**config.mk**
```make
export PLATFORM = asap7
export DESIGN_NAME = serial_adder_ctrl
export DESIGN_NICKNAME = d
export VERILOG_FILES = /design/src/rtl/serial_adder_ctrl.sv
export SDC_FILE = /design/constraint.sdc
export NUM_CORES = 1
export LEC_CHECK = 0
export BUFFER_PORTS_ARGS = -buffer_cell BUFx2_ASAP7_75t_R
export CORE_UTILIZATION = 45
export CORNER = WC
export DETAILED_ROUTE_END_ITERATION = 6
export GPL_ROUTABILITY_DRIVEN = 0
export PLACE_DENSITY = 0.7
export SYNTH_ARGS = -nofsm -noshare
export SYNTH_HDL_FRONTEND = slang
export SYNTH_SLANG_ARGS = --single-unit
```
**constraint.sdc**
```tcl
# times in ps, capacitances in fF
create_clock -name clk -period 1000 [get_ports clk]
set_input_delay 300 -clock clk [delete_from_list [all_inputs] [get_ports clk]]
set_output_delay 300 -clock clk [all_outputs]
set_load 5 [all_outputs]
```
**src/rtl/serial_adder_ctrl.sv**
```systemverilog
// Bit-serial add/subtract controller driving one external full_adder cell,
// LSB first over WIDTH cycles, with valid/ready handshakes on both sides.
module serial_adder_ctrl #(
    parameter int WIDTH = 8
) (
    input  logic             clk,
    input  logic             rst_n,
    input  logic             in_valid,
    output logic             in_ready,
    input  logic [WIDTH-1:0] op_a,
    input  logic [WIDTH-1:0] op_b,
    input  logic             sub,
    output logic             out_valid,
    input  logic             out_ready,
    output logic [WIDTH-1:0] result,
    output logic             carry_out,
    output logic             overflow,
    output logic             busy,
    output logic             fa_a,
    output logic             fa_b,
    output logic             fa_cin,
    input  logic             fa_sum,
    input  logic             fa_cout
);
    localparam int CNT_W = $clog2(WIDTH);
    localparam logic [CNT_W-1:0] CNT_LAST = CNT_W'(WIDTH - 1);

    typedef enum logic [1:0] {S_IDLE, S_RUN, S_DONE} state_t;

    state_t           r_state;
    state_t           w_next;
    logic [WIDTH-1:0] r_a;
    logic [WIDTH-1:0] r_b;
    logic [WIDTH-1:0] r_result;
    logic             r_carry;
    logic             r_carry_out;
    logic             r_overflow;
    logic [CNT_W-1:0] r_cnt;
    logic             w_accept;
    logic             w_last;

    assign w_accept  = in_valid & in_ready;
    assign w_last    = (r_cnt == CNT_LAST);
    assign result    = r_result;
    assign carry_out = r_carry_out;
    assign overflow  = r_overflow;

    always_ff @(posedge clk or negedge rst_n) begin
        if (!rst_n) begin
            r_state <= S_IDLE;
        end else begin
            r_state <= w_next;
        end
    end

    always_comb begin
        w_next    = r_state;
        in_ready  = 1'b0;
        out_valid = 1'b0;
        busy      = 1'b0;
        fa_a      = 1'b0;
        fa_b      = 1'b0;
        fa_cin    = 1'b0;
        case (r_state)
            S_IDLE: begin
                in_ready = 1'b1;
                if (in_valid) w_next = S_RUN;
            end
            S_RUN: begin
                busy   = 1'b1;
                fa_a   = r_a[0];
                fa_b   = r_b[0];
                fa_cin = r_carry;
                if (w_last) w_next = S_DONE;
            end
            S_DONE: begin
                busy      = 1'b1;
                out_valid = 1'b1;
                if (out_ready) w_next = S_IDLE;
            end
            default: w_next = S_IDLE;
        endcase
    end

    // Subtraction is A + ~B + 1: the +1 enters as the initial carry.
    always_ff @(posedge clk or negedge rst_n) begin
        if (!rst_n) begin
            r_a         <= '0;
            r_b         <= '0;
            r_result    <= '0;
            r_carry     <= 1'b0;
            r_carry_out <= 1'b0;
            r_overflow  <= 1'b0;
            r_cnt       <= '0;
        end else begin
            case (r_state)
                S_IDLE: begin
                    if (w_accept) begin
                        r_a     <= op_a;
                        r_b     <= sub ? ~op_b : op_b;
                        r_carry <= sub;
                        r_cnt   <= '0;
                    end
                end
                S_RUN: begin
                    r_a      <= r_a >> 1;
                    r_b      <= r_b >> 1;
                    r_result <= {fa_sum, r_result[WIDTH-1:1]};
                    r_carry  <= fa_cout;
                    if (w_last) begin
                        r_carry_out <= fa_cout;
                        // carry into the MSB differs from carry out of it
                        r_overflow  <= r_carry ^ fa_cout;
                    end else begin
                        r_cnt <= r_cnt + 1'b1;
                    end
                end
                default: ;
            endcase
        end
    end
endmodule

```
==> impl_metrics.json, run 1 <==
{
  "fillers": 325,
  "ir_drop_v": 0.00111,
  "clock_path_buffers": 2,
  "numCtsBuffers": 5,
  "fin_setup_tns_ps": 0,
  "max_cap_viol_count": 0,
  "clock-sinks": 32,
  "fin_skew_ps": 7.43,
  "rows": 27,
  "crit_fanout": 23,
  "die_x_um": 9.50,
  "finalHoldViolCount": 0,
  "avgSynthCellArea_um2": 0.145,
  "ys_seq_area_share_pct": 48.0,
  "postLayoutSetupSlackWorst_ps": 209,
  "drive_gt1_share_pct": 35.9,
  "finalSetupViolations": 0,
  "hold_buffers": 0,
  "required_ps": 700,
  "yosysUniqueCellTypes": 26,
  "path_cells": "BUFx2, INVx1, NAND2x2, NAND2x1, BUFx2",
  "ctsResizeCount": 0,
  "core_um2": 54.3,
  "fmaxAchievable_mhz": 1260,
  "ant_nets": 0,
  "grt_max_degree": 33,
  "clkLatencyLatePin_ps": 75,
  "numPortBuffers": 38,
  "place_hpwl_um": 310,
  "ios": 39,
  "drt-initial-drc-count": 60,
  "maxSlewHeadroom_pct": 25.3,
  "post_drt_via_cell_ratio": 6.07,
  "crit_path_start_kind": "register",
  "grt_pass1_vias": 1658,
  "layout_min_cycle_time_ps": 791,
  "yosysWarnings": 1,
  "tightest_slew_ps": 239,
  "multi_input_area_um2": 10.2,
  "syn_area_um2": 25.3,
  "grt_pass1_wl_um": 721,
  "critPathCaptureType": "primary output",
  "synth_seq_cells": 32,
  "cts_max_level": 2,
  "dp_slack_ps": 298,
  "min_path_type": "reg -> reg",
  "cts_root_buf": "BUFx2",
  "maxSlewViolCount": 0,
  "synthToLayoutAreaGrowth_pct": 20.1,
  "slowest_delay_ps": 135,
  "layout_common_cells": "47 x BUFx2, 33 x INVx1, 32 x DFFASRHQNx1, 32 x TIEHIx1, 15 x AO21x1",
  "wire_per_inst_um": 1.51,
  "layout_commonest_cell": "BUFx2",
  "antennaDiodeCount": 0,
  "cellLeakagePower_nw": 258,
  "power.density_nw_per_um2": 5400,
  "power_mw": 0.164,
  "crit_slowest_cell": "INVx1",
  "route.detailed.drc": 0,
  "vias": 1767,
  "critical_path_class": "reg -> out",
  "firstDrtPassIters": 3,
  "status": "finished, final reports clean",
  "grt_usage_pct": 6.29,
  "nets": 259,
  "cts_tree": "built",
  "grt_overflow": 0,
  "finalCritPeriodShare_pct": 79.1,
  "rsz0062_at_grt": "no",
  "fp.dieH_um": 9.50,
  "path_clk_slew_ps": 46,
  "cp.arrival_ps": 491,
  "dieArea_um2": 90.2,
  "initial_core_util_pct": 46.6,
  "cts_setup_buffers": 0,
  "routed_wl_um": 440,
  "seq_area_um2": 12.1,
  "crit_top_cell": "BUFx2",
  "netlist_instances": 174,
  "fin_util_pct": 55.9
}
-- per-stage QoR --
step / hold slack (ps) / std cells / area, um^2
2_1_floorplan: 99.4 / 205 / 26.7
3_3_place_gp: 101 / 283 / 29.7
3_5_place_dp: 101 / 283 / 29.7
4_1_cts: 100 / 291 / 30.4
5_1_grt: 104 / 291 / 30.4
6_report: 101 / 291 / 30.4
-- worst max-delay path: cells and delay by family (launching register included) --
family | cells | cell delay, ps
buf+inv | 3 | 253
simple gates | 2 | 69
flops | 1 | 92
-- routing by layer --
layer	global-route usage (%)	wire length (um)	part of all wire, %	vias up
M2	13.9	170	39	953
M6	0	0	0	0
M3	11.6	199	45	114
M4	2.57	46	10	30
M7	0	0	0	-
M5	2.98	23	5.2	0
M1	-	-	-	670
-- final timing paths --
kind	start	end	slack (ps)	cells past startpoint
max	r_state[0]$_DFFE_PN0P_	busy	209	5
min	r_a[7]$_DFFE_PN0P_	r_a[7]$_DFFE_PN0P_	101	2
max reg2reg	r_state[0]$_DFFE_PN0P_	r_carry$_DFFE_PN0P_	472	4
min reg2reg	r_a[7]$_DFFE_PN0P_	r_a[7]$_DFFE_PN0P_	101	2
max in group asynchronous	rst_n	r_a[1]$_DFFE_PN0P_	690	1
min in group asynchronous	rst_n	r_carry$_DFFE_PN0P_	260	1
-- layout make-up --
cell class / instances / area share, %
timing repair buffer: 40 / 9.60
inverter: 33 / 4.75
clock buffer: 8 / 2.26
multi-input combinational: 92 / 33.7
tap: 54 / 5.18
tie: 32 / 4.61
sequential: 32 / 39.9
-- sequential cells by signal, indices dropped and copies added (netlist names) --
name / count
result: 8
overflow: 1
r_b: 8
r_a: 8
r_state: 2
r_carry: 1
r_cnt: 3
carry_out: 1
-- cells by family (layout without fill, tap and decap cells) --
family / Yosys count / in the layout / synth area share [%]
compound gates: 50 / 50 / 22.3
xor+xnor: 10 / 10 / 6.34
buf+inv: 49 / 81 / 11.4
flops: 32 / 32 / 48.0
other cells: 1 / 32 / 0.173
simple gates: 32 / 32 / 11.8
-- synth_stat cells --
cell type	n	share of area, %
OR3x1	9	3.1
AO32x1	8	3.7
TIEHIx1	1	0.17
OR2x2	2	0.69
NAND2x1	2	0.69
AO22x2	8	4.6
DFFASRHQNx1	32	48
OAI21x1	4	1.8
AND2x2	2	0.69
NAND2x2	1	0.58
NOR2x1	2	0.69
AO21x1	15	5.2
BUFx2	5	1.4
AOI22x1	1	0.58
OA211x2	1	0.46
OR4x1	1	0.40
BUFx3	9	3.1
XNOR2x2	1	0.63
OA21x2	10	4.0
BUFx6f	2	1.2
INVx1	33	5.7
AND3x1	12	4.1
AND3x4	1	0.81
XOR2x2	9	5.7
AO222x2	2	1.4
AO22x1	1	0.52
-- where the power goes --
group | internal [mW] | switching [mW] | leakage (nW)
registers | 0.0485 | 0.00639 | 75.5
logic | 0.0417 | 0.0495 | 172
clock network | 0.00811 | 0.00944 | 9.90
total | 0.0983 | 0.0654 | 258
Note: power is estimated with default switching activity, not from simulation.
==> run 2, diff against run 1 <==
--- a/config.mk
+++ b/config.mk
@@ -5,6 +5,7 @@
 export SDC_FILE = /design/constraint.sdc
 export NUM_CORES = 1
 export LEC_CHECK = 0
+export ABC_AREA = 1
 export BUFFER_PORTS_ARGS = -buffer_cell BUFx2_ASAP7_75t_R
 export CORE_UTILIZATION = 45
 export CORNER = WC
==> constraint.sdc (replaced) <==
# times in ps, capacitances in fF
create_clock -name clk -period 828 [get_ports clk]
set_input_delay 248.4 -clock clk [delete_from_list [all_inputs] [get_ports clk]]
set_output_delay 248.4 -clock clk [all_outputs]
set_load 5 [all_outputs]
==> impl_metrics.json, run 2 <==
{
  "status": "finished, final reports clean",
  "rsz0062_at_grt": "no",
  "crit_top_cell": "INVx2",
  "antennaDiodeCount": 0,
  "critPathCaptureType": "primary output",
  "finalSetupViolations": 0,
  "postLayoutSetupSlackWorst_ps": 103,
  "synthToLayoutAreaGrowth_pct": 20.7,
  "firstDrtPassIters": 2,
  "cts_tree": "built",
  "comb_power_share_pct": 56.9,
  "layout_commonest_cell": "BUFx2",
  "cp.depth": 5,
  "clkPwrFrac_pct": 9.5,
  "p_switching_mw": 0.102,
  "synth_top_area_share_pct": 46.1,
  "crit_fanout": 20,
  "path_clk_slew_ps": 44,
  "fin_setup_tns_ps": 0,
  "fp.dieH_um": 9.65,
  "required_ps": 580,
  "synth-async-reset-ratio_pct": 100,
  "place_area_um2": 31.1,
  "holdPathStages": 1,
  "layout_min_cycle_time_ps": 725,
  "slowest_delay_ps": 150,
  "grt_pass1_wl_um": 722,
  "critical_path_class": "reg -> out",
  "avgSynthCellArea_um2": 0.145,
  "clock-sinks": 32,
  "ios": 39,
  "grt_overflow": 0,
  "ant_nets": 0,
  "netSwitchingFraction_pct": 45.8,
  "finalCritPeriodShare_pct": 87.6,
  "cts_max_level": 2,
  "wl_m3_um": 197,
  "numCtsBuffers": 5,
  "tightest_slew_ps": 215,
  "grt_usage_pct": 6.28,
  "cts_setup_buffers": 0,
  "ir_drop_v": 0.00161,
  "place_hpwl_um": 321,
  "dieArea_um2": 93.1,
  "nets": 273,
  "hold_buffers": 0,
  "power_frac_seq_pct": 33.7,
  "synth_seq_cells": 32,
  "ctsResizeCount": 0,
  "layout_common_cells": "47 x BUFx2, 32 x DFFASRHQNx1, 32 x TIEHIx1",
  "crit_slowest_cell": "DFFASRHQNx1",
  "fin_skew_ps": 6.15,
  "hold_start": "overflow$_DFFE_PN0P_",
  "netlist_instances": 181,
  "synth_commonest_cells": "32 x DFFASRHQNx1, 26 x OAI21x1, 21 x INVx1",
  "critPathLaunch": "r_state[1]$_DFFE_PN0P_",
  "m2Wirelength_um": 162,
  "power.density_nw_per_um2": 6990,
  "min_path_type": "reg -> reg",
  "dpl.cell_count": 299,
  "crit_path_start_kind": "register",
  "numPortBuffers": 38,
  "power_mw": 0.222,
  "synthTopCellsByArea": "DFFASRHQNx1 46%, OAI21x1 12%, NAND2x1 6.3%, XOR2x2 4.9%, AOI21x1 4.4%",
  "initial_core_util_pct": 45.7,
  "routed_wl_um": 423,
  "design_area_um2": 31.8,
  "yosysUniqueCellTypes": 21,
  "yosys.area.top_type": "DFFASRHQNx1",
  "max_cap_viol_count": 0,
  "whs_ps": 81.2,
  "post_drt_via_cell_ratio": 5.54,
  "drt-initial-drc-count": 44,
  "maxSlewHeadroom_pct": 32.8,
  "path_cells": "INVx2, NOR2x2, INVx2, NOR2x1, BUFx2",
  "finalHoldViolCount": 0,
  "cellLeakagePower_nw": 279,
  "path_buf_inv": 3,
  "route.detailed.drc": 0,
  "core_um2": 57.6,
  "maxSlewViolCount": 0,
  "synth_ff_type": "DFFASRHQNx1",
  "drive_gt1_share_pct": 30.7,
  "vias": 1700,
  "clkLatencyLatePin_ps": 74,
  "syn_area_um2": 26.3,
  "r2r-start": "r_state[1]$_DFFE_PN0P_",
  "wire_per_inst_um": 1.38,
  "stdcell_count": 307,
  "grt_max_degree": 33,
  "fmaxAchievable_mhz": 1380,
  "rr_worst_depth": 6,
  "yosysWarnings": 1,
  "cts_root_buf": "BUFx2",
  "yosysMostFrequentCell": "DFFASRHQNx1",
  "cp.arrival_ps": 477,
  "cell_internal_pwr_mw": 0.120,
  "ys_seq_area_share_pct": 46.1,
  "clock_path_buffers": 2,
  "critPathTopFamily": "buffers and inverters",
  "routed-wl-m4_um": 34,
  "grt_pass1_vias": 1658,
  "die_x_um": 9.65,
  "dp_slack_ps": 194,
  "rows": 28,
  "fin_util_pct": 55.2
}
## run 2: cell count changes in the layout (fill, tap and decap cells not counted), sizes merged, moves of 8 or more
cell,before,now
OR3,9,1
AO32,8,0
AOI21,0,10
OA21,10,0
NAND2,3,19
OAI21,4,26
NOR2,2,15
AND2,2,10
## run 2: worst reg2reg max path: cells and delay by family, from the launching register on
kind            cells  stage delay, ps
buf+inv             2             147
flops               1             152
simple gates        2             128
compound gates      2              48
## run 2: area by class of cell
| class | instances | area (um^2) |
|---|---|---|
| Clock buffer | 8 | 0.685 |
| Fill cell | 348 | 25.8 |
| Inverter | 26 | 1.21 |
| Multi-Input combinational cell | 113 | 11.8 |
| Sequential cell | 32 | 12.1 |
| Tap cell | 56 | 1.63 |
| Tie cell | 32 | 1.40 |
| Timing Repair Buffer | 40 | 2.92 |
## run 2: final timing paths
kind,slack (ps),endpoint
worst min-delay path,81,overflow$_DFFE_PN0P_
worst min register to register,81,overflow$_DFFE_PN0P_
max in group asynchronous,569,result[6]$_DFFE_PN0P_
worst max register to register,324,r_a[6]$_DFFE_PN0P_
worst max-delay path,103,fa_b
min in group asynchronous,206,result[0]$_DFFE_PN0P_
## run 2: routing by layer
layer / up-vias / global-route usage (%) / part of all wire, %
M1: 671 / - / -
M2: 916 / 13.4 / 38
M3: 84 / 12.0 / 47
M4: 29 / 2.36 / 8.0
M5: 0 / 3.12 / 6.6
M6: 0 / 0 / 0
M7: - / 0 / 0
## run 2: power by group through the flow
stage	Clock, mW	Combinational, mW	Sequential [mW]
after global placement	0	0.126	0.0758
after CTS	0.0215	0.128	0.0749
after floorplan	0	0.117	0.0734
final	0.0210	0.126	0.0748
after global routing	0.0224	0.134	0.0762
after detailed placement	0	0.127	0.0759
## run 2: cells by family (layout without fill, tap and decap cells)
kind of cell / count (synthesis) / count (layout) / synth area share (%)
simple gates: 56 / 56 / 19.0
compound gates: 48 / 48 / 20.3
buf+inv: 35 / 74 / 8.97
flops: 32 / 32 / 46.1
xor+xnor: 9 / 9 / 5.48
other cells: 1 / 32 / 0.166
==> run 3, diff against run 2 <==
==> constraint.sdc (replaced) <==
# times in ps, capacitances in fF
create_clock -name clk -period 749 [get_ports clk]
set_input_delay 224.7 -clock clk [delete_from_list [all_inputs] [get_ports clk]]
set_output_delay 224.7 -clock clk [all_outputs]
set_load 5 [all_outputs]
==> impl_metrics.json, run 3 (same netlist as run 2, synthesis figures left out) <==
{
  "cts_setup_buffers": 0,
  "fin_setup_tns_ps": 0,
  "drt-initial-drc-count": 28,
  "nets": 273,
  "critical_path_class": "reg -> out",
  "rrSetupSlack_ps": 254,
  "rsz0062_at_grt": "no",
  "grt_usage_pct": 6.06,
  "finalCritPeriodShare_pct": 92.3,
  "critPathCaptureType": "primary output",
  "numCtsBuffers": 5,
  "slowest_delay_ps": 147,
  "crit_path_start_kind": "register",
  "maxSlewViolCount": 0,
  "required_ps": 524,
  "layout_min_cycle_time_ps": 691,
  "path_clk_slew_ps": 46,
  "grt_pass1_vias": 1660,
  "ir_drop_v": 0.00238,
  "path_cells": "INVx2, NOR2x2, INVx2, NOR2x1, BUFx2",
  "vias": 1699,
  "core_um2": 57.6,
  "min_path_type": "reg -> reg",
  "maxSlewHeadroom_pct": 31.6,
  "grt_max_degree": 33,
  "design_area_um2": 31.8,
  "dieArea_um2": 93.1,
  "cts_root_buf": "BUFx2",
  "crit_top_cell": "INVx2",
  "fp.dieH_um": 9.65,
  "initial_core_util_pct": 45.7,
  "finalSetupViolations": 0,
  "cts_max_level": 2,
  "ios": 39,
  "cellLeakagePower_nw": 281,
  "wire_per_inst_um": 1.35,
  "clock_path_buffers": 2,
  "numPortBuffers": 38,
  "max_cap_viol_count": 0,
  "clock-sinks": 32,
  "fin_skew_ps": 6.60,
  "clkLatencyLatePin_ps": 76,
  "fillers": 338,
  "power.density_nw_per_um2": 7740,
  "layout_common_cells": "46 x BUFx2, 32 x DFFASRHQNx1, 32 x TIEHIx1",
  "tightest_slew_ps": 219,
  "finalHoldViolCount": 0,
  "rr_worst_depth": 6,
  "ant_nets": 0,
  "drive_gt1_share_pct": 30.7,
  "crit_fanout": 19,
  "synthToLayoutAreaGrowth_pct": 20.8,
  "grt_pass1_wl_um": 707,
  "layout_commonest_cell": "BUFx2",
  "hold_buffers": 0,
  "ctsResizeCount": 0,
  "holdPathStages": 1,
  "grt_overflow": 0,
  "cts_tree": "built",
  "routed_wl_um": 413,
  "cp.arrival_ps": 467,
  "antennaDiodeCount": 0,
  "post_drt_via_cell_ratio": 5.53,
  "place_area_um2": 31.1,
  "die_x_um": 9.65,
  "rows": 28,
  "status": "finished, final reports clean",
  "crit_slowest_cell": "DFFASRHQNx1",
  "place_hpwl_um": 311,
  "route.detailed.drc": 0,
  "fmaxAchievable_mhz": 1450,
  "firstDrtPassIters": 2
}
## run 3: cell count changes in the layout (fill, tap and decap cells not counted), sizes merged
| cell | before | now |
|---|---|---|
| INV | 26 | 27 |
| BUF | 48 | 47 |
## run 3: critical path, delay by kind of cell, from the launching register on
| kind | cells | cell delay, ps |
|---|---|---|
| buffers and inverters | 3 | 147 |
| DFF | 1 | 147 |
| and+or+nand+nor | 2 | 93 |
## run 3: final timing paths
path | end | startpoint
worst max-delay path | fa_cin | r_state[1]$_DFFE_PN0P_
worst min-delay path | carry_out$_DFFE_PN0P_ | carry_out$_DFFE_PN0P_
worst max register to register | r_a[2]$_DFFE_PN0P_ | r_state[1]$_DFFE_PN0P_
worst min register to register | carry_out$_DFFE_PN0P_ | carry_out$_DFFE_PN0P_
max in group asynchronous | r_cnt[2]$_DFFE_PN0P_ | rst_n
min in group asynchronous | result[0]$_DFFE_PN0P_ | rst_n
## run 3: layer usage
metal | track usage (%) | routed length [um] | up-vias
M7 | 0 | 0 | -
M6 | 0 | 0 | 0
M5 | 2.70 | 27 | 0
M4 | 2.22 | 32 | 29
M3 | 11.3 | 187 | 72
M2 | 13.6 | 165 | 927
M1 | - | - | 671
## run 3: layout make-up
class / count / area [um^2] / share of cell area [%]
clock inverters: 1 / 0.0729 / 0.229
multi-input cells: 113 / 11.8 / 37.1
clock buffers: 7 / 0.642 / 2.02
well taps: 56 / 1.63 / 5.14
repair buffers: 40 / 2.92 / 9.17
flip-flops and latches: 32 / 12.1 / 38.1
inverters: 26 / 1.21 / 3.81
tie cells: 32 / 1.40 / 4.40
## run 3: power breakdown
group,switching (mW),total [mW],internal [mW]
logic,0.0849,0.139,0.0543
clock network,0.0132,0.0244,0.0111
registers,0.0147,0.0825,0.0677
## run 3: through the flow
step | worst slack, ps | hold slack [ps] | power (mW) | utilization, % | instances
floorplan | 243 | 79.3 | 0.210 | - | 212
detailed placement | 147 | 83.2 | 0.225 | 54.0 | 299
global route | 31.2 | 85.0 | 0.258 | 55.2 | 307
CTS | 53.6 | 82.0 | 0.248 | 55.2 | 307
global placement | 153 | 82.6 | 0.223 | 54.0 | 299
finish | 57.6 | 81.8 | 0.246 | 55.2 | 307
